The PDK used here is ASAP7 with modified .lib files: the timing, capacitance and power values were changed, while the .lef, .gds and wire RC files are unchanged. All results below are for the modified .lib, and differ from what the original PDK gives.

[src/rtl/rnd_lanes_pipe.sv]
// Multi-lane two-stage mantissa rounder (RNE/RTZ/RNA/stochastic) with valid/ready and a saturating overflow counter.
// Stochastic mode 3 and its LFSR are built only when RND_STOCH_EN is defined; otherwise mode 3 rounds as RNE.
module rnd_lanes_pipe #(
  parameter int unsigned width_i   = 24,
  parameter int unsigned width_o   = 4,
  parameter int unsigned lanes     = 4,
  parameter int unsigned cnt_w     = 16,
  parameter logic [31:0] lfsr_seed = 32'hACE1_2468
) (
  input  logic                       i_clk,
  input  logic                       i_rst,
  input  logic                       i_valid,
  output logic                       o_ready,
  input  logic [lanes*width_i-1:0]   i_num,
  input  logic [1:0]                 i_mode,
  output logic                       o_valid,
  input  logic                       i_ready,
  output logic [lanes*width_o-1:0]   o_man,
  output logic [lanes-1:0]           o_ofl,
  input  logic                       i_clr,
  output logic [cnt_w-1:0]           o_ofl_cnt
);

  localparam int unsigned K  = width_i - width_o;
  localparam int unsigned PW = $clog2(lanes + 1);
  localparam int unsigned SW = cnt_w + PW + 1;
  localparam logic [SW-1:0] CNT_MAX = (SW'(1) << cnt_w) - SW'(1);

  typedef enum logic [1:0] {
    MODE_RNE = 2'd0,
    MODE_RTZ = 2'd1,
    MODE_RNA = 2'd2,
    MODE_STO = 2'd3
  } mode_e;

  logic                     s1_valid;
  logic [lanes*width_o-1:0] s1_t;
  logic [lanes-1:0]         s1_inc;
  logic [lanes-1:0]         inc_c;
  logic                     s1_load;
  logic                     s2_load;

  assign s2_load = !o_valid || i_ready;
  assign s1_load = !s1_valid || s2_load;
  assign o_ready = s1_load;

`ifdef RND_STOCH_EN
  logic [31:0]      lfsr;
  logic [lanes-1:0] sto_carry;
  logic [63:0]      rot_w;
  logic [31:0]      rot;
  logic [K:0]       dsum;

  // Galois form, taps 32,22,2,1; advances only on accepted beats
  always_ff @(posedge i_clk or posedge i_rst) begin
    if (i_rst) begin
      lfsr <= lfsr_seed;
    end else if (i_valid && s1_load) begin
      lfsr <= {1'b0, lfsr[31:1]} ^ (lfsr[0] ? 32'h8020_0003 : 32'h0000_0000);
    end
  end

  always_comb begin
    sto_carry = '0;
    rot_w     = '0;
    rot       = '0;
    dsum      = '0;
    for (int unsigned n = 0; n < lanes; n++) begin
      rot_w        = {lfsr, lfsr} << ((7 * n) % 32);
      rot          = rot_w[63:32];
      dsum         = {1'b0, i_num[n*width_i +: K]} + {1'b0, rot[K-1:0]};
      sto_carry[n] = dsum[K];
    end
  end
`endif

  logic [width_i-1:0] lane_num;
  logic               rnd_g;
  logic               rnd_s;
  logic               rnd_l;

  always_comb begin
    inc_c    = '0;
    lane_num = '0;
    rnd_g    = 1'b0;
    rnd_s    = 1'b0;
    rnd_l    = 1'b0;
    for (int unsigned n = 0; n < lanes; n++) begin
      lane_num = i_num[n*width_i +: width_i];
      rnd_g    = lane_num[K-1];
      rnd_s    = |lane_num[K-2:0];
      rnd_l    = lane_num[K];
      case (mode_e'(i_mode))
        MODE_RTZ: inc_c[n] = 1'b0;
        MODE_RNA: inc_c[n] = rnd_g;
`ifdef RND_STOCH_EN
        MODE_STO: inc_c[n] = sto_carry[n];
`endif
        default:  inc_c[n] = rnd_g & (rnd_l | rnd_s);
      endcase
    end
  end

  always_ff @(posedge i_clk or posedge i_rst) begin
    if (i_rst) begin
      s1_valid <= 1'b0;
      s1_t     <= '0;
      s1_inc   <= '0;
    end else if (s1_load) begin
      s1_valid <= i_valid;
      if (i_valid) begin
        for (int unsigned n = 0; n < lanes; n++) begin
          s1_t[n*width_o +: width_o] <= i_num[n*width_i + K +: width_o];
        end
        s1_inc <= inc_c;
      end
    end
  end

  logic [lanes*width_o-1:0] man_c;
  logic [lanes-1:0]         ofl_c;
  logic [width_o:0]         lane_sum;

  always_comb begin
    man_c    = '0;
    ofl_c    = '0;
    lane_sum = '0;
    for (int unsigned n = 0; n < lanes; n++) begin
      lane_sum = {1'b0, s1_t[n*width_o +: width_o]} + {{width_o{1'b0}}, s1_inc[n]};
      man_c[n*width_o +: width_o] = lane_sum[width_o-1:0];
      ofl_c[n] = lane_sum[width_o];
    end
  end

  always_ff @(posedge i_clk or posedge i_rst) begin
    if (i_rst) begin
      o_valid <= 1'b0;
      o_man   <= '0;
      o_ofl   <= '0;
    end else if (s2_load) begin
      o_valid <= s1_valid;
      if (s1_valid) begin
        o_man <= man_c;
        o_ofl <= ofl_c;
      end
    end
  end

  logic [PW-1:0]    pop;
  logic [SW-1:0]    cnt_base;
  logic [SW-1:0]    cnt_sum;
  logic [cnt_w-1:0] cnt_nxt;

  // clear coinciding with a handshake drops the old count but keeps this beat's overflows
  always_comb begin
    pop = '0;
    for (int unsigned n = 0; n < lanes; n++) begin
      pop = pop + PW'(o_ofl[n]);
    end
    cnt_base = i_clr ? '0 : SW'(o_ofl_cnt);
    cnt_sum  = cnt_base + SW'(pop);
    cnt_nxt  = (cnt_sum > CNT_MAX) ? CNT_MAX[cnt_w-1:0] : cnt_sum[cnt_w-1:0];
  end

  always_ff @(posedge i_clk or posedge i_rst) begin
    if (i_rst) begin
      o_ofl_cnt <= '0;
    end else if (o_valid && i_ready) begin
      o_ofl_cnt <= cnt_nxt;
    end else if (i_clr) begin
      o_ofl_cnt <= '0;
    end
  end

endmodule

[config.mk]
export PLATFORM = asap7
export DESIGN_NAME = rnd_lanes_pipe
export DESIGN_NICKNAME = d
export VERILOG_FILES = /design/src/rtl/rnd_lanes_pipe.sv
export SDC_FILE = /design/constraint.sdc
export NUM_CORES = 1
export LEC_CHECK = 0
export BUFFER_PORTS_ARGS = -buffer_cell BUFx2_ASAP7_75t_R
export CORE_MARGIN = 1
export CORE_UTILIZATION = 51
export CORNER = WC
export DETAILED_ROUTE_END_ITERATION = 8
export PLACE_DENSITY = 0.82
export SYNTH_ARGS = -nofsm -noshare
export SYNTH_HDL_FRONTEND = slang
export SYNTH_SLANG_ARGS = --single-unit
export TNS_END_PERCENT = 1
export WC_NLDM_LIB_FILES = /design/modified/asap7sc7p5t_AO_RVT_SS_nldm_211120.lib /design/modified/asap7sc7p5t_INVBUF_RVT_SS_nldm_220122.lib /design/modified/asap7sc7p5t_OA_RVT_SS_nldm_211120.lib /design/modified/asap7sc7p5t_SIMPLE_RVT_SS_nldm_211120.lib /design/modified/asap7sc7p5t_SEQ_RVT_SS_nldm_220123.lib
[constraint.sdc]
# times in ps, capacitances in fF
create_clock -name i_clk -period 865 [get_ports i_clk]
set_input_delay 43.25 -clock i_clk [delete_from_list [all_inputs] [get_ports i_clk]]
set_output_delay 43.25 -clock i_clk [all_outputs]
set_load 0.5 [all_outputs]
[asap7_excerpts/config.mk]
# Some lines of asap7/config.mk
# A value set with ?= is a default, which the design's own settings replace.
export DONT_USE_CELLS          = *x1p*_ASAP7* *xp*_ASAP7*
export DONT_USE_CELLS          += SDF* ICG*
export IO_PLACER_H             ?= M4
export IO_PLACER_V             ?= M5
export PLACE_DENSITY ?= 0.60
export MIN_ROUTING_LAYER       ?= M2
export MIN_CLK_ROUTING_LAYER   ?= M4
export MAX_ROUTING_LAYER       ?= M7
[asap7_excerpts/tech.lef]
# Some lines of asap7/lef/asap7_tech_1x_201209.lef
LAYER M1
  TYPE ROUTING ;
  DIRECTION VERTICAL ;
  PITCH 0.036 ;
  WIDTH 0.018 ;
END M1
LAYER M2
  TYPE ROUTING ;
  DIRECTION HORIZONTAL ;
  WIDTH 0.018 ;
  PITCH 0.045 0.036 ;
END M2
LAYER M3
  TYPE ROUTING ;
  DIRECTION VERTICAL ;
  PITCH 0.036 ;
  WIDTH 0.018 ;
END M3
LAYER M4
  TYPE ROUTING ;
  DIRECTION HORIZONTAL ;
  PITCH 0.048 ;
  WIDTH 0.024 ;
END M4
LAYER M5
  TYPE ROUTING ;
  DIRECTION VERTICAL ;
  PITCH 0.048 ;
  WIDTH 0.024 ;
END M5
LAYER M6
  TYPE ROUTING ;
  DIRECTION HORIZONTAL ;
  PITCH 0.064 ;
  WIDTH 0.032 ;
END M6
LAYER M7
  TYPE ROUTING ;
  DIRECTION VERTICAL ;
  PITCH 0.064 ;
  WIDTH 0.032 ;
  TYPE ROUTING ;
  DIRECTION VERTICAL ;
END M7
# Some lines of asap7/lef/asap7sc7p5t_28_R_1x_220121a.lef
SITE asap7sc7p5t
  CLASS CORE ;
  SIZE 0.054 BY 0.270 ;
END asap7sc7p5t
[asap7_excerpts/setRC.tcl]
# Some lines of asap7/setRC.tcl
# Resistance in kohm and capacitance in fF, per um of wire. Final timing uses extracted values instead.
set_layer_rc -layer M2 -resistance 4.62311E-02 -capacitance 1.84542E-01
set_layer_rc -layer M3 -resistance 3.63251E-02 -capacitance 1.53955E-01
set_layer_rc -layer M4 -resistance 2.03083E-02 -capacitance 1.89434E-01
set_layer_rc -layer M5 -resistance 1.93005E-02 -capacitance 1.71593E-01
set_layer_rc -layer M6 -resistance 1.18619E-02 -capacitance 1.76146E-01
set_layer_rc -layer M7 -resistance 1.25311E-02 -capacitance 1.47030E-01
set_wire_rc -signal -resistance 3.23151E-02 -capacitance 1.73323E-01
set_wire_rc -clock -resistance 5.13971E-02 -capacitance 1.44549E-01
[asap7_excerpts/modified/cells.lib]
/* modified .lib (not the original values) */
/* An excerpt, not the whole library; the values are the modified ones that the flow read. Cells:
   for some kinds of gate, the type with the most total area after synthesis of the first run. It
   also covers part of the worst setup path after synthesis of the first run. Delay tables are given
   for some arcs of that path, cut to the rows and columns near its slews and loads. Where several
   tables fit an arc's edges, the slowest sets its delay; tables that set no delay on this path are
   left out. The other tables are samples, cut to their first index points. Units and nominal
   conditions, the same in each file, are given once. Everything else is left out. */
/* /design/modified/asap7sc7p5t_AO_RVT_SS_nldm_211120.lib (modified) */
library (asap7sc7p5t_AO_RVT_SS_nldm_211120) {
  delay_model : table_lookup;
  capacitive_load_unit (1,ff);
  leakage_power_unit : "1pW";
  time_unit : "1ps";
  voltage_unit : "1V";
  input_threshold_pct_fall : 50;
  input_threshold_pct_rise : 50;
  nom_voltage : 0.63;
  output_threshold_pct_fall : 50;
  output_threshold_pct_rise : 50;
  slew_lower_threshold_pct_fall : 10;
  slew_lower_threshold_pct_rise : 10;
  slew_upper_threshold_pct_fall : 90;
  slew_upper_threshold_pct_rise : 90;
  lu_table_template (delay_template_7x7_x1) {
    variable_1 : input_net_transition;
    variable_2 : total_output_net_capacitance;
  }
  cell (AO21x1_ASAP7_75t_R) {
    area : 0.08748;
    leakage_power () {
      value : 4515.46;
    }
    pin (Y) {
      direction : output;
      function : "(A1 * A2) + (B)";
    }
    pin (A1) {
      direction : input;
      capacitance : 0.499071;
    }
    pin (A2) {
      direction : input;
      capacitance : 0.512404;
    }
    pin (B) {
      direction : input;
      capacitance : 0.513267;
    }
  }
  cell (AO32x1_ASAP7_75t_R) {
    area : 0.11664;
    pin (Y) {
      direction : output;
      function : "(A1 * A2 * A3) + (B1 * B2)";
      timing () {
        related_pin : "B1";
        timing_sense : positive_unate;
        timing_type : combinational;
        when : "(A1 * A2 * !A3 * B2)";
        cell_rise (delay_template_7x7_x1) {
          index_1 ("10, 20");
          index_2 ("0.72, 1.44");
          values ( \
            "29.9857, 35.4109", \
            "32.8115, 38.1318" \
          );
        }
      }
    }
    pin (A1) {
      direction : input;
      capacitance : 0.452969;
    }
    pin (A2) {
      direction : input;
      capacitance : 0.371368;
    }
    pin (A3) {
      direction : input;
      capacitance : 0.418219;
    }
    pin (B1) {
      direction : input;
      capacitance : 0.40293;
    }
    pin (B2) {
      direction : input;
      capacitance : 0.361901;
    }
  }
}
/* /design/modified/asap7sc7p5t_INVBUF_RVT_SS_nldm_220122.lib (modified) */
library (asap7sc7p5t_INVBUF_RVT_SS_nldm_211120) {
  lu_table_template (delay_template_7x7_x1) {
    variable_1 : input_net_transition;
    variable_2 : total_output_net_capacitance;
  }
  cell (BUFx2_ASAP7_75t_R) {
    area : 0.0729;
    leakage_power () {
      value : 2564.82;
    }
    pin (Y) {
      direction : output;
      function : "A";
      timing () {
        related_pin : "A";
        timing_sense : positive_unate;
        timing_type : combinational;
        cell_rise (delay_template_7x7_x1) {
          index_1 ("10, 20");
          index_2 ("1.44, 2.88");
          values ( \
            "21.0434, 25.3005", \
            "23.9176, 28.1363" \
          );
        }
      }
    }
    pin (A) {
      direction : input;
      capacitance : 0.491305;
    }
  }
  cell (INVx1_ASAP7_75t_R) {
    area : 0.04374;
    leakage_power () {
      value : 1018.31;
    }
    pin (Y) {
      direction : output;
      function : "!A";
      timing () {
        related_pin : "A";
        timing_sense : negative_unate;
        timing_type : combinational;
        cell_fall (delay_template_7x7_x1) {
          index_1 ("40, 80, 160");
          index_2 ("1.44, 2.88, 5.76");
          values ( \
            "28.0049, 37.9898, 54.5883", \
            "38.3833, 52.3931, 72.9994", \
            "52.2051, 71.51, 100.76" \
          );
        }
      }
    }
    pin (A) {
      direction : input;
      capacitance : 0.567191;
    }
  }
}
/* /design/modified/asap7sc7p5t_OA_RVT_SS_nldm_211120.lib (modified) */
library (asap7sc7p5t_OA_RVT_SS_nldm_211120) {
  lu_table_template (delay_template_7x7_x1) {
    variable_1 : input_net_transition;
    variable_2 : total_output_net_capacitance;
  }
  power_lut_template (power_template_7x7_x1) {
    variable_1 : input_transition_time;
    variable_2 : total_output_net_capacitance;
  }
  cell (OA21x2_ASAP7_75t_R) {
    area : 0.10206;
    leakage_power () {
      value : 4392.4;
    }
    pin (Y) {
      direction : output;
      function : "(A1 * B) + (A2 * B)";
      timing () {
        related_pin : "A1";
        timing_sense : positive_unate;
        timing_type : combinational;
        cell_rise (delay_template_7x7_x1) {
          index_1 ("5, 10");
          index_2 ("1.44, 2.88");
          values ( \
            "35.9348, 42.8394", \
            "37.7568, 44.6709" \
          );
        }
      }
      internal_power () {
        related_pin : "B";
        when : "(!A1 * A2)";
        rise_power (power_template_7x7_x1) {
          index_1 ("5, 10");
          index_2 ("1.44, 2.88, 5.76");
          values ( \
            "0.0825924, 0.0862206, 0.089601", \
            "0.0814368, 0.0849372, 0.0883758" \
          );
        }
      }
    }
    pin (A1) {
      direction : input;
      capacitance : 0.482225;
    }
    pin (A2) {
      direction : input;
      capacitance : 0.510349;
    }
    pin (B) {
      direction : input;
      capacitance : 0.499712;
    }
  }
}
/* /design/modified/asap7sc7p5t_SIMPLE_RVT_SS_nldm_211120.lib (modified) */
library (asap7sc7p5t_SIMPLE_RVT_SS_nldm_211120) {
  lu_table_template (delay_template_7x7_x1) {
    variable_1 : input_net_transition;
    variable_2 : total_output_net_capacitance;
  }
  power_lut_template (power_template_7x7_x1) {
    variable_1 : input_transition_time;
    variable_2 : total_output_net_capacitance;
  }
  cell (AND2x2_ASAP7_75t_R) {
    area : 0.08748;
    leakage_power () {
      value : 6278.52;
    }
    pin (Y) {
      direction : output;
      function : "(A * B)";
      timing () {
        related_pin : "A";
        timing_sense : positive_unate;
        timing_type : combinational;
        cell_rise (delay_template_7x7_x1) {
          index_1 ("5, 10");
          index_2 ("1.44, 2.88");
          values ( \
            "29.1815, 35.0328", \
            "30.6521, 36.5004" \
          );
        }
      }
    }
    pin (A) {
      direction : input;
      capacitance : 0.572795;
    }
    pin (B) {
      direction : input;
      capacitance : 0.627697;
    }
  }
  cell (FAx1_ASAP7_75t_R) {
    area : 0.20412;
    leakage_power () {
      value : 6610.36;
    }
    pin (CON) {
      direction : output;
      function : "(!A * !B) + (!A * !CI) + (!B * !CI)";
    }
    pin (SN) {
      direction : output;
      function : "(A * B * !CI) + (A * !B * CI) + (!A * B * CI) + (!A * !B * !CI)";
      timing () {
        related_pin : "CON";
        timing_sense : negative_unate;
        timing_type : combinational_rise;
        when : "(!A * !B * CI)";
        cell_rise (delay_template_7x7_x1) {
          index_1 ("40, 80, 160");
          index_2 ("0.72, 1.44, 2.88");
          values ( \
            "29.8527, 38.0426, 52.8886", \
            "38.6834, 49.8561, 67.6318", \
            "49.9466, 65.1711, 89.4004" \
          );
        }
      }
    }
    pin (A) {
      direction : input;
      capacitance : 1.76549;
    }
    pin (B) {
      direction : input;
      capacitance : 1.93176;
    }
    pin (CI) {
      direction : input;
      capacitance : 1.46591;
    }
  }
  cell (NAND2x1_ASAP7_75t_R) {
    area : 0.08748;
    leakage_power () {
      value : 1682.83;
    }
    pin (Y) {
      direction : output;
      function : "(!A) + (!B)";
      timing () {
        related_pin : "A";
        timing_sense : negative_unate;
        timing_type : combinational;
        cell_rise (delay_template_7x7_x1) {
          index_1 ("5, 10, 20");
          index_2 ("0.72, 1.44, 2.88");
          values ( \
            "14.3414, 18.8888, 27.7922", \
            "15.9167, 20.5032, 29.4434", \
            "19.3061, 23.8648, 32.8053" \
          );
        }
      }
    }
    pin (A) {
      direction : input;
      capacitance : 0.961895;
    }
    pin (B) {
      direction : input;
      capacitance : 0.961422;
    }
  }
  cell (NOR2x1_ASAP7_75t_R) {
    area : 0.08748;
    leakage_power () {
      value : 1947.64;
    }
    pin (Y) {
      direction : output;
      function : "(!A * !B)";
      timing () {
        related_pin : "A";
        timing_sense : negative_unate;
        timing_type : combinational;
        cell_rise (delay_template_7x7_x1) {
          index_1 ("40, 80");
          index_2 ("1.44, 2.88, 5.76");
          values ( \
            "31.8157, 42.9457, 63.9164", \
            "38.7353, 52.0525, 75.2626" \
          );
        }
      }
    }
    pin (A) {
      direction : input;
      capacitance : 1.16585;
    }
    pin (B) {
      direction : input;
      capacitance : 1.18501;
    }
  }
  cell (OR4x1_ASAP7_75t_R) {
    area : 0.10206;
    leakage_power () {
      value : 1776.67;
    }
    pin (Y) {
      direction : output;
      function : "(A) + (B) + (C) + (D)";
      internal_power () {
        related_pin : "D";
        rise_power (power_template_7x7_x1) {
          index_1 ("5, 10");
          index_2 ("0.72, 1.44, 2.88");
          values ( \
            "0.0862246, 0.089219, 0.0916707", \
            "0.084289, 0.0872153, 0.0898228" \
          );
        }
      }
    }
    pin (A) {
      direction : input;
      capacitance : 0.742344;
    }
    pin (B) {
      direction : input;
      capacitance : 0.683239;
    }
    pin (C) {
      direction : input;
      capacitance : 0.677843;
    }
    pin (D) {
      direction : input;
      capacitance : 0.703428;
    }
  }
  cell (OR5x1_ASAP7_75t_R) {
    area : 0.11664;
    pin (Y) {
      direction : output;
      function : "(A) + (B) + (C) + (D) + (E)";
      timing () {
        related_pin : "C";
        timing_sense : positive_unate;
        timing_type : combinational;
        cell_fall (delay_template_7x7_x1) {
          index_1 ("20, 40, 80");
          index_2 ("2.88, 5.76");
          values ( \
            "66.2744, 79.8653", \
            "68.8346, 82.383", \
            "73.7314, 87.2467" \
          );
        }
      }
    }
    pin (A) {
      direction : input;
      capacitance : 0.647298;
    }
    pin (B) {
      direction : input;
      capacitance : 0.58255;
    }
    pin (C) {
      direction : input;
      capacitance : 0.58048;
    }
    pin (D) {
      direction : input;
      capacitance : 0.582195;
    }
    pin (E) {
      direction : input;
      capacitance : 0.632038;
    }
  }
  cell (TIEHIx1_ASAP7_75t_R) {
    area : 0.04374;
    leakage_power () {
      value : 2.15547;
    }
    pin (H) {
      direction : output;
      function : "1";
    }
  }
  cell (XOR2x2_ASAP7_75t_R) {
    area : 0.16038;
    leakage_power () {
      value : 5299.36;
    }
    pin (Y) {
      direction : output;
      function : "(A * !B) + (!A * B)";
      timing () {
        related_pin : "A";
        timing_sense : positive_unate;
        timing_type : combinational;
        when : "!B";
        cell_rise (delay_template_7x7_x1) {
          index_1 ("5, 10");
          index_2 ("1.44, 2.88");
          values ( \
            "25.9173, 30.7077", \
            "27.0601, 31.8402" \
          );
        }
      }
    }
    pin (A) {
      direction : input;
      capacitance : 1.23699;
    }
    pin (B) {
      direction : input;
      capacitance : 1.31569;
    }
  }
}
/* /design/modified/asap7sc7p5t_SEQ_RVT_SS_nldm_220123.lib (modified) */
library (asap7sc7p5t_SEQ_RVT_SS_nldm_220123) {
  lu_table_template (delay_template_7x7) {
    variable_1 : input_net_transition;
    variable_2 : total_output_net_capacitance;
  }
  power_lut_template (passive_power_template_7x1) {
    variable_1 : input_transition_time;
  }
  cell (DFFASRHQNx1_ASAP7_75t_R) {
    area : 0.37908;
    leakage_power () {
      value : 11252.3;
    }
    pin (QN) {
      direction : output;
      function : "IQN";
      timing () {
        related_pin : "CLK";
        timing_sense : non_unate;
        timing_type : rising_edge;
        cell_rise (delay_template_7x7) {
          index_1 ("5, 10, 20");
          index_2 ("2.88, 5.76");
          values ( \
            "111.578, 137.24", \
            "113.709, 139.37", \
            "117.996, 143.657" \
          );
        }
      }
    }
    pin (CLK) {
      direction : input;
      capacitance : 0.4904;
      internal_power () {
        when : "(!D * !RESETN * !SETN * !QN)";
        rise_power (passive_power_template_7x1) {
          index_1 ("5, 10");
          values ( \
            "0.210145, 0.208589" \
          );
        }
      }
    }
    pin (D) {
      direction : input;
      capacitance : 0.596426;
    }
    pin (RESETN) {
      direction : input;
      capacitance : 0.795548;
    }
    pin (SETN) {
      direction : input;
      capacitance : 1.15984;
    }
    ff (IQN,IQNN) {
      clear : "!SETN";
      clocked_on : "CLK";
      next_state : "!D";
      preset : "!RESETN";
    }
  }
}
The following results are with the modified .lib, not the original.
* After elaboration in Yosys (flattened, before gate mapping)
Cells that the tools add are included. Widths: inputs -> output; s select.
Storage, ports and cells: register bits after elaboration 58, bits in latches 0, RAM bits 0, memory bits (read-only) 0, output and inout bits 38, logic and storage cells 46, memories kept 0
Operators by class: $add $sub $neg 8, $mul 0, div/mod/pow operators 0, order comparisons 1, equality and inequality tests 2, shifts and indexed selects 0, mux-type cells 8, bitwise operators 8, reductions and logical operators 12
Operators by type and width (number):
- $reduce_or 19->1 | 4
- $mux 16 | 4
- $add 4x1->5 | 4
- $add 16x3->17 | 1
- $gt 17x16->1 const B | 1
- $pmux 1 s2 | 4
- $and 1x1->1 | 4
- $or 1x1->1 | 4
- $reduce_and 2->1 | 2
- $add 2x1->3 | 1
- $add 3x1->3 | 1
- $add 1x1->2 | 1
- $eq 2x1->1 const B | 1
- $eq 2x2->1 const B | 1
- $logic_not 1->1 | 2
- $logic_or 1x1->1 | 2
- $reduce_bool 2->1 | 1
- $logic_and 1x1->1 | 1

* Longest topological paths before layout
Gate-level depths: netlist of the first run.
depth in word-level cells 7, mapped depth 12, depth with buffers taken out 10

* Least setup slack after synthesis of the first run
Ideal clock, no wire load.
path kind register to register, from reg o_ofl[1], to reg o_ofl_cnt[8], library setup time 37.6 ps, arrival time 678.8 ps, required time 827.4 ps, slack 148.6 ps, cell stages (with the launch flop) 12, buffers on the path 1, period minus slack after synthesis 716.4 ps, cells stage by stage DFFASRHQNx1 -> FAx1 -> INVx1 -> FAx1 -> INVx1 -> FAx1 -> INVx1 -> OR5x1 -> NOR2x1 -> AO21x1 -> AO32x1 -> BUFx2
On the way: word-level cells in the longest chain between the ends 7
Ends and longest elaborated chain:
- from (decl) | RTL line 19 | output logic [lanes-1:0] o_ofl,
- from (signal assigned) | RTL line 144 | o_ofl <= ofl_c;
- $add 1x1->2 (*) | RTL line 158 | pop = pop + PW'(o_ofl[n]);
- $add 2x1->3 (*) | RTL line 158
- $add 3x1->3 (*) | RTL line 158
- $add 16x3->17 (*) | RTL line 161 | cnt_sum = cnt_base + SW'(pop);
- $gt 17x16->1 | RTL line 162 | cnt_nxt = (cnt_sum > CNT_MAX) ? CNT_MAX[cnt_w-1:0] : cnt_sum[cnt_w-1:0];
- $mux 16 (*) | RTL line 162
- $mux 16 (*) | RTL line 168 | end else if (o_valid && i_ready) begin
- to (signal assigned) | RTL line 169 | o_ofl_cnt <= cnt_nxt;
- to (decl) | RTL line 21 | output logic [cnt_w-1:0] o_ofl_cnt
Mark *: on every way between the ends. The rest lies on a longest branch, timed or not. A chain may end at the register's enable or synchronous reset.

* Worst setup path after layout of the first run
from reg o_ofl[1], to reg o_ofl_cnt[3]
Same word-level chain as after synthesis.

* The excerpt's cells in the synthesized netlist of the first run
Cells by type:
- DFFASRHQNx1 | number 58, area of all instances 21.987 um^2
- OR4x1 | number 25, area of all instances 2.552 um^2
- OA21x2 | number 24, area of all instances 2.449 um^2
- INVx1 | number 52, area of all instances 2.274 um^2
- NAND2x1 | number 25, area of all instances 2.187 um^2
- AO21x1 | number 23, area of all instances 2.012 um^2
- OR5x1 | number 14, area of all instances 1.633 um^2
- XOR2x2 | number 8, area of all instances 1.283 um^2
- BUFx2 | number 15, area of all instances 1.094 um^2
- AND2x2 | number 10, area of all instances 0.875 um^2
- NOR2x1 | number 10, area of all instances 0.875 um^2
- FAx1 | number 3, area of all instances 0.612 um^2
- AO32x1 | number 5, area of all instances 0.583 um^2
- TIEHIx1 | number 1, area of all instances 0.044 um^2
- other types (10) | number 75, area of all instances 7.567 um^2
- all cells | number 348, area of all instances 48.027 um^2

* Worst setup path after synthesis of the first run, arc by arc
Ideal clock, no wire load.
Start of the path: path kind register to register, launch clock arrival 0.0 ps
Arcs:
- DFFASRHQNx1 | arc CLK -> QN, edges rise -> rise, input transition 0.0 ps, fanout 3, load capacitance 3.46 fF, cell delay 114.7 ps
- FAx1 | arc B -> CON, edges rise -> fall, input transition 80.5 ps, fanout 3, load capacitance 2.66 fF, cell delay 70.0 ps
- FAx1 | arc CON -> SN, edges fall -> rise, input transition 82.9 ps, fanout 1, load capacitance 0.57 fF, cell delay 36.7 ps
- INVx1 | arc A -> Y, edges rise -> fall, input transition 64.9 ps, fanout 1, load capacitance 1.47 fF, cell delay 34.7 ps
- FAx1 | arc CI -> CON, edges fall -> rise, input transition 36.3 ps, fanout 3, load capacitance 2.71 fF, cell delay 67.5 ps
- INVx1 | arc A -> Y, edges rise -> fall, input transition 120.6 ps, fanout 1, load capacitance 1.47 fF, cell delay 45.7 ps
- FAx1 | arc CI -> CON, edges fall -> rise, input transition 49.9 ps, fanout 2, load capacitance 0.94 fF, cell delay 46.9 ps
- INVx1 | arc A -> Y, edges rise -> fall, input transition 71.1 ps, fanout 4, load capacitance 3.47 fF, cell delay 53.2 ps
- OR5x1 | arc C -> Y, edges fall -> fall, input transition 59.1 ps, fanout 5, load capacitance 4.11 fF, cell delay 76.9 ps
- NOR2x1 | arc A -> Y, edges fall -> rise, input transition 45.9 ps, fanout 7, load capacitance 3.96 fF, cell delay 52.2 ps
- AO21x1 | arc B -> Y, edges rise -> rise, input transition 74.1 ps, fanout 1, load capacitance 0.40 fF, cell delay 30.6 ps
- AO32x1 | arc B1 -> Y, edges rise -> rise, input transition 13.2 ps, fanout 1, load capacitance 0.49 fF, cell delay 29.2 ps
- BUFx2 | arc A -> Y, edges rise -> rise, input transition 16.6 ps, fanout 1, load capacitance 0.60 fF, cell delay 20.5 ps
At the end point: arrival time 678.8 ps, required time 827.4 ps, slack 148.6 ps

The following results are with the modified .lib, not the original.
==> flow_summary.toml, run 1 <==
[setup_path]
crit_type = "flop to flop"
cp_cell_sequence = "FAx1, INVx1, FAx1, INVx1, FAx1, INVx1, OR4x1, OR5x1, NOR2x1, AO21x1"
crit_arrival_ps = 806
end_kind = "flop"
start_kind = "flop"
crit_family = "adder cells"
crit_required_ps = 905
crit_path_top_delay_cell = "DFFASRHQNx1"
critPathBufInv = 3
crit_path_max_incr_delay_ps = 133
path_max_fanout = 4

[synthesis]
synth_cells = 348
synth.distinct_cells = 24
synth_comb_area_leader = "simple AND/OR/NAND/NOR gates"
synth_simple_gate_area_share_pct = 27.3
syn_avg_cell_area_um2 = 0.138
synthAdderAreaFrac_pct = 1.28
synth_warnings = 1
synth-seq-area-share_pct = 45.8
synth-compound-area-share_pct = 14.5
synth-xor-area-share_pct = 3.67
synth_seq_cells = 58
synth-async-reset-ratio_pct = 100
synth-main-ff-cell = "DFFASRHQNx1"
syn_area_um2 = 48.0

[global_routing]
grt_first_pass_wirelength_mm = 1.82
gr-total-overflow = 0
grt_pass1_vias = 4007
grt_use_total_pct = 10.3
grt_max_degree = 59

[clock_network]
postCtsResizedCells = 0
cts_made_buffers = 9
insertion_delay_ps = 74
cts_buffer_depth = 2
cts_setup_buffers = 0
htree_levels = 3
cts_tree = "done"
clkSinkCount = 58
root_buffer = "BUFx2"
clkTransAtPathRegs_ps = 41
hold_buffers = 18

[floorplanning]
dieWidth_um = 11.7
start_util_pct = 52.6
die_y_um = 11.7
dieArea_um2 = 137
rows = 35
coreArea_um2 = 91.3
io_pins = 141

[sta]
fmaxAchievable_mhz = 1310
final-setup-viol-count = 0
min_period_ps = 766
rsz0062_at_grt = "false"
worst_pin_slew_ps = 240
hold_ws_ps = 9.13
worst_clock_skew_ps = 8.24
timing.final.hold_violations = 0
slew_headroom_pct = 24.9
slew_viol_final = 0
fin_crit_sh_pct = 88.6
fin_setup_tns_ps = 0
setup_ws_ps = 99.0

[layout]
drive_gt1_share_pct = 41.6
layout_common_cells = "BUFx2, DFFASRHQNx1, TIEHIx1"
syn2layout_area_growth_pct = 34.8
antenna-diode-count = 0
final_common_cell = "BUFx2"
layout.cells.non_filler = 635
final_area_um2 = 64.7
final_nets = 667

[drt]
vias = 4021
drc = 0
finalWirelength_mm = 1.10
drt_iter0_drc = 186
m2_length_um = 356
antenna_left = 0
drt-vias-per-instance = 6.33
drtPass1Iterations = 2
wl_m4_um = 175
m3_length_um = 519
wl_per_cell_um = 1.74

[hold_path]
hold_class = "input port to flop"

[power_and_ir_drop]
power_density_nw_per_um2 = 2400
peakVddDrop_v = 0.000895
p_leak_nw = 1230

[placement]
dp_slack_ps = 110
hpwl_um = 874
io_buffers = 140
dp.cells = 601
place_area_um2 = 61.8
gpl.final_weighted_congestion = 0.599

[run]
maxCapViolations = 0

[outcome]
status = "finished, final reports clean"
[power breakdown]
part | switching (W) | total, W | internal [W]
clock | 0.0000253 | 0.0000464 | 0.0000211
sequential | 0.00000662 | 0.0000653 | 0.0000583
combinational | 0.0000210 | 0.0000437 | 0.0000219
[stage by stage]
stage               utilization [%]  power (W)
floorplan                         -  0.0000935
global placement               67.6   0.000109
detailed placement             67.6   0.000109
CTS                            70.8   0.000156
global route                   70.9   0.000161
finish                         70.9   0.000155
[layer usage]
metal  vias to the layer above  part of all wire [%]  global-route usage, %
M1                        1560                     -                      -
M2                        2059                    32                   20.3
M7                           -                     0                      0
M4                          59                    16                   6.06
M3                         343                    47                   20.2
M5                           0                   4.7                   4.35
M6                           0                     0                      0
[synthesized netlist by cell type (8+ instances only)]
cell type / n / area, um2
BUFx2: 15 / 1.09
NOR2x1: 10 / 0.875
XOR2x2: 8 / 1.28
OA21x2: 24 / 2.45
OR2x2: 12 / 1.05
AND3x1: 9 / 0.787
OR3x1: 27 / 2.36
OR4x1: 25 / 2.55
INVx1: 52 / 2.27
OR5x1: 14 / 1.63
DFFASRHQNx1: 58 / 22.0
AO21x1: 23 / 2.01
OAI21x1: 12 / 1.40
AND2x2: 10 / 0.875
NAND2x1: 25 / 2.19
[layout make-up]
cell class | instances | area (um2)
Sequential cell | 58 | 22.0
Tie cell | 58 | 2.54
Tap cell | 70 | 2.04
Timing Repair Buffer | 162 | 11.9
Inverter | 52 | 2.30
Clock buffer | 12 | 1.30
Clock inverter | 3 | 0.262
Multi-Input combinational cell | 220 | 22.5
Fill cell | 494 | 26.6
[registers in the layout (all words and copies together), names as in the netlist]
register	cells
s1_inc	4
s1_t	16
o_ofl	4
o_man	16
s1_valid	1
o_ofl_cnt	16
o_valid	1
[path summary, 6_finish.rpt]
| check | from | end | slack (ps) | cells after the start |
|---|---|---|---|---|
| setup reg to reg | o_ofl[1] | o_ofl_cnt[3] | 99 | 10 |
| max in group asynchronous | i_rst | o_man[1] | 771 | 3 |
| setup / recovery | o_ofl[1] | o_ofl_cnt[3] | 99 | 10 |
| hold / removal | i_num[67] | s1_inc[2] | 9 | 3 |
| hold reg to reg | o_ofl_cnt[15] | o_ofl_cnt[15] | 107 | 1 |
| min in group asynchronous | i_rst | o_man[10] | 18 | 3 |
[logic make-up (layout without fill, tap and decap cells)]
family | Yosys count | in the layout
and+or+nand+nor | 138 | 138
buffers and inverters | 69 | 229
AOI/OAI and AO/OA | 68 | 68
DFF | 58 | 58
xor gates and xnor gates | 11 | 11
adders and majority gates | 3 | 3
other | 1 | 58
[tightest hold or removal path, delay by kind of cell]
kind,cells,cell delay (ps)
simple gates,1,31
compound gates,1,23
buf+inv,1,18
Power figures use the tool's default switching activity.
==> run 2, diff against run 1 <==
==> constraint.sdc (replaced) <==
# times in ps, capacitances in fF
create_clock -name i_clk -period 870 [get_ports i_clk]
set_input_delay 43.5 -clock i_clk [delete_from_list [all_inputs] [get_ports i_clk]]
set_output_delay 43.5 -clock i_clk [all_outputs]
set_load 0.5 [all_outputs]
The following results are with the modified .lib, not the original.
==> flow_summary.toml, run 2 (same netlist as run 1, synthesis figures left out) <==
[floorplanning]
io_pins = 141
coreArea_um2 = 91.3
rows = 35
start_util_pct = 52.6
dieArea_um2 = 137
dieWidth_um = 11.7
die_y_um = 11.7

[clock_network]
clkTransAtPathRegs_ps = 41
insertion_delay_ps = 74
htree_levels = 3
postCtsResizedCells = 0
root_buffer = "BUFx2"
cts_made_buffers = 9
cts_buffer_depth = 2
clkSinkCount = 58
cts_tree = "done"

[setup_path]
crit_type = "flop to flop"
rr_worst_depth = 10
r2r_setup_slack_ps = 104
rr_startpoint = "o_ofl[1]"
crit_arrival_ps = 806
start_kind = "flop"
path_max_fanout = 4
crit_required_ps = 911
reg2reg_to = "o_ofl_cnt[3]"
end_kind = "flop"

[outcome]
status = "finished, final reports clean"

[global_routing]
gr-total-overflow = 0
grt_util_m3_pct = 20.2
grt_most_used_layer = "M2"
m2_usage_pct = 20.3
grt_use_total_pct = 10.3
grt_first_pass_wirelength_mm = 1.82
grt_util_m4_pct = 6.06
grt_pass1_vias = 4005
grt_max_degree = 59

[sta]
final-setup-viol-count = 0
timing.final.hold_violations = 0
slew_headroom_pct = 25.3
worst_pin_slew_ps = 239
fin_crit_sh_pct = 88.0
worst_clock_skew_ps = 8.31
fin_setup_tns_ps = 0
slew_viol_final = 0
setup_ws_ps = 104
fmaxAchievable_mhz = 1310
rsz0062_at_grt = "false"
min_period_ps = 766

[hold_path]
hold_path_depth = 3
hold_class = "input port to flop"
hold_end = "s1_inc[2]"
hold_start = "i_num[67]"

[layout]
layout.cells.non_filler = 635
layout_common_cells = "BUFx2, DFFASRHQNx1, TIEHIx1"
antenna-diode-count = 0
final_nets = 667
final_area_um2 = 64.7
reg.largest.list = "o_man x16, o_ofl_cnt x16, s1_t x16"
syn2layout_area_growth_pct = 34.8
drive_gt1_share_pct = 41.6
final_common_cell = "BUFx2"

[placement]
dp_slack_ps = 115
io_buffers = 140
hpwl_um = 874
dp.cells = 601
gpl.final_weighted_congestion = 0.599
place_area_um2 = 61.8

[power_and_ir_drop]
peakVddDrop_v = 0.000889
p_leak_nw = 1230
power_density_nw_per_um2 = 2390

[drt]
drtPass1Iterations = 3
vias = 4022
wl_m4_um = 173
drt_iter0_drc = 171
antenna_left = 0
drc = 0
m2_length_um = 357
drt-vias-per-instance = 6.33
finalWirelength_mm = 1.10
m3_length_um = 520
wl_per_cell_um = 1.74

[run]
maxCapViolations = 0
run 2: cell counts in the layout (fill, tap and decap cells not counted):
Identical to the previous run, type by type.
run 2: through the flow:
stage	hold WS, ps	total power [W]	util, %
2_1_floorplan	46.1	0.0000930	-
3_3_place_gp	74.9	0.000108	67.6
3_5_place_dp	75.7	0.000109	67.6
4_1_cts	1.24	0.000155	70.8
5_1_grt	3.07	0.000161	70.9
6_report	9.31	0.000155	70.9
run 2: repair_timing:
| item | 4_1_cts | 5_1_grt |
|---|---|---|
| hold endpoints to repair | 18 | 1 |
| setup buffers | 0 | 0 |
| hold buffers | 18 | 1 |
run 2: worst max-delay path by stage:
| stage | from | end | slack (ps) | cells past startpoint |
|---|---|---|---|---|
| floorplan | o_ofl[1] | o_ofl_cnt[8] | 154 | 11 |
| global placement | o_ofl[1] | o_ofl_cnt[5] | 137 | 10 |
| detailed placement | o_ofl[1] | o_ofl_cnt[4] | 115 | 10 |
| CTS | o_ofl[1] | o_ofl_cnt[5] | 106 | 10 |
| global route | o_ofl[1] | o_ofl_cnt[5] | 73 | 10 |
| finish | o_ofl[1] | o_ofl_cnt[3] | 104 | 10 |
run 2: worst max-delay path, cell delays in order (launching register included):
cell and delay [ps]:
DFFASRHQNx1 133, FAx1 115, INVx1 37, FAx1 75, INVx1 49, FAx1 53
INVx1 59, OR4x1 64, OR5x1 72, NOR2x1 42, AO21x1 33
run 2: report_power, final:
part           internal, W  switching [W]   total, W
clock            0.0000210      0.0000252  0.0000462
combinational    0.0000217      0.0000208  0.0000434
sequential       0.0000580     0.00000659  0.0000649
total             0.000101      0.0000526   0.000155
run 2: layout make-up:
class                      instances  area, um2
inverter                          52       2.30
timing repair buffer             162       11.9
tap                               70       2.04
clock buffer                      12       1.30
multi-input combinational        220       22.5
fill                             495       26.6
tie                               58       2.54
clock inverter                     3      0.262
sequential                        58       22.0
run 2: layer usage:
metal,vias up,share of wire [%]
M7,-,0
M6,0,0
M5,0,4.7
M4,57,16
M3,340,47
M2,2065,32
M1,1560,-
==> run 3, diff against run 2 <==
--- a/config.mk
+++ b/config.mk
@@ -5,12 +5,14 @@
 export SDC_FILE = /design/constraint.sdc
 export NUM_CORES = 1
 export LEC_CHECK = 0
+export ABC_AREA = 1
 export BUFFER_PORTS_ARGS = -buffer_cell BUFx2_ASAP7_75t_R
 export CORE_MARGIN = 1
-export CORE_UTILIZATION = 51
+export CORE_UTILIZATION = 52
 export CORNER = WC
+export CTS_CLUSTER_SIZE = 14
 export DETAILED_ROUTE_END_ITERATION = 8
-export PLACE_DENSITY = 0.82
+export PLACE_DENSITY = 0.83
 export SYNTH_ARGS = -nofsm -noshare
 export SYNTH_HDL_FRONTEND = slang
 export SYNTH_SLANG_ARGS = --single-unit
The following results are with the modified .lib, not the original.
==> flow_summary.toml, run 3 <==
[outcome]
status = "finished, final reports clean"

[drt]
finalWirelength_mm = 1.07
vias = 3898
drt_iter0_drc = 101
antenna_left = 0
drtPass1Iterations = 3
drt-vias-per-instance = 5.81
wl_per_cell_um = 1.59
drc = 0

[synthesis]
synth.distinct_cells = 34
synth_cells = 376
synth-seq-area-share_pct = 42.9
yosysMostFrequentCell = "INVx1"
synth_warnings = 1
synth.top_cells.by_area = "DFFASRHQNx1, INVx1, AO21x1"
syn_avg_cell_area_um2 = 0.136
synth-main-ff-cell = "DFFASRHQNx1"
ys_top_cells_by_count = "INVx1, DFFASRHQNx1, AO21x1"
syn_area_um2 = 51.3
synth_seq_cells = 58
yosys.area.top_type = "DFFASRHQNx1"
synth_top_area_share_pct = 42.9
synth-async-reset-ratio_pct = 100

[power_and_ir_drop]
peakVddDrop_v = 0.00115
p_leak_nw = 1260
power_density_nw_per_um2 = 2690

[global_routing]
grt_pass1_vias = 3980
grt_use_total_pct = 9.72
grt_max_degree = 59
gr-total-overflow = 0
grt_first_pass_wirelength_mm = 1.76

[clock_network]
cts_tree = "done"
cts_made_buffers = 9
clkTransAtPathRegs_ps = 37
cts_buffer_depth = 2
postCtsResizedCells = 0
clkSinkCount = 58
htree_levels = 3
root_buffer = "BUFx2"
insertion_delay_ps = 72

[sta]
fmaxAchievable_mhz = 1380
timing.final.hold_violations = 0
worst_clock_skew_ps = 6.35
hold_ws_ps = 6.34
fin_setup_tns_ps = 0
final-setup-viol-count = 0
worst_pin_slew_ps = 244
fin_crit_sh_pct = 83.4
rsz0062_at_grt = "false"
min_period_ps = 726
slew_headroom_pct = 23.9
slew_viol_final = 0
setup_ws_ps = 144

[layout]
final_common_cell = "BUFx2"
layout.cells.non_filler = 671
final_nets = 701
reg.largest.list = "o_man x16, o_ofl_cnt x16, s1_t x16"
layout_common_cells = "BUFx2, INVx1, DFFASRHQNx1, TIEHIx1, AO21x1"
syn2layout_area_growth_pct = 32.4
antenna-diode-count = 0
fillers = 501
drive_gt1_share_pct = 40.6

[setup_path]
crit_required_ps = 903
crit_type = "flop to flop"
start_kind = "flop"
crit_arrival_ps = 758
end_kind = "flop"
path_max_fanout = 8

[floorplanning]
io_pins = 141
rows = 36
coreArea_um2 = 96.1
dieWidth_um = 11.9
dieArea_um2 = 142
die_y_um = 11.9
start_util_pct = 53.4

[run]
maxCapViolations = 0

[placement]
io_buffers = 140
gpl.final_weighted_congestion = 0.602
dp.cells = 635
dp_slack_ps = 146
hpwl_um = 877

[hold_path]
hold_class = "input port to flop"
-- run 3: power breakdown --
part,leakage [nW],switching [W],internal [W]
logic,870,0.0000357,0.0000309
registers,360,0.00000923,0.0000648
clock network,27.4,0.0000230,0.0000173
total,1260,0.0000679,0.000113
-- run 3: kinds of logic after synthesis --
family / share of synthesized area (%)
buffers and inverters: 9.33
XOR/XNOR: 3.16
AND/OR/NAND/NOR: 28.1
AO/OA/AOI/OAI: 15.3
adder cells (fa/ha/maj): 1.19
flip-flops: 42.9
other: 0.0853
-- run 3: cell type report --
type / count / area, um2 / share of cell area (%)
clock inverter: 2 / 0.146 / 0.215
multi-input combinational: 232 / 24.5 / 36.0
clock buffer: 13 / 1.18 / 1.74
tie: 58 / 2.54 / 3.74
tap: 72 / 2.10 / 3.09
sequential: 58 / 22.0 / 32.4
timing repair buffer: 162 / 11.8 / 17.4
inverter: 74 / 3.63 / 5.35
-- run 3: what timing repair did --
item,in CTS,in global routing
setup buffers,0,0
hold endpoints to repair,12,9
hold buffers,12,9
-- run 3: metrics by stage --
step | utilization [%] | power (W) | instance area [um2]
global placement | 67.7 | 0.000141 | 65.0
detailed placement | 67.7 | 0.000142 | 65.0
floorplan | - | 0.000121 | 53.8
CTS | 70.0 | 0.000183 | 67.2
finish | 70.7 | 0.000182 | 67.9
global route | 70.7 | 0.000190 | 67.9
-- run 3: worst max-delay path: stages (launching register included) --
cell	delay (ps)
DFFASRHQNx1	122
FAx1	88
INVx1	35
FAx1	52
INVx1	49
FAx1	44
INVx1	50
NOR2x2	34
NAND2x2	22
INVx3	23
NAND2x1	22
OR4x1	104
NAND2x2	39
-- run 3: worst paths after layout --
| path | cells after the start | end | start | slack (ps) |
|---|---|---|---|---|
| min reg2reg | 1 | o_man[9] | o_man[9] | 94 |
| min in group asynchronous | 3 | o_ofl_cnt[11] | i_rst | 19 |
| max in group asynchronous | 3 | o_man[15] | i_rst | 771 |
| max reg2reg | 12 | o_ofl_cnt[12] | o_ofl[1] | 144 |
| min | 3 | s1_t[1] | i_num[21] | 6 |
| max | 12 | o_ofl_cnt[12] | o_ofl[1] | 144 |
-- run 3: per-layer routing --
layer	wire length, um	GRT usage, %	up-vias
M1	-	-	1589
M2	343	19.1	1986
M3	498	18.9	274
M4	185	6.50	49
M5	40	3.63	0
M6	0	0	0
M7	0	0	-
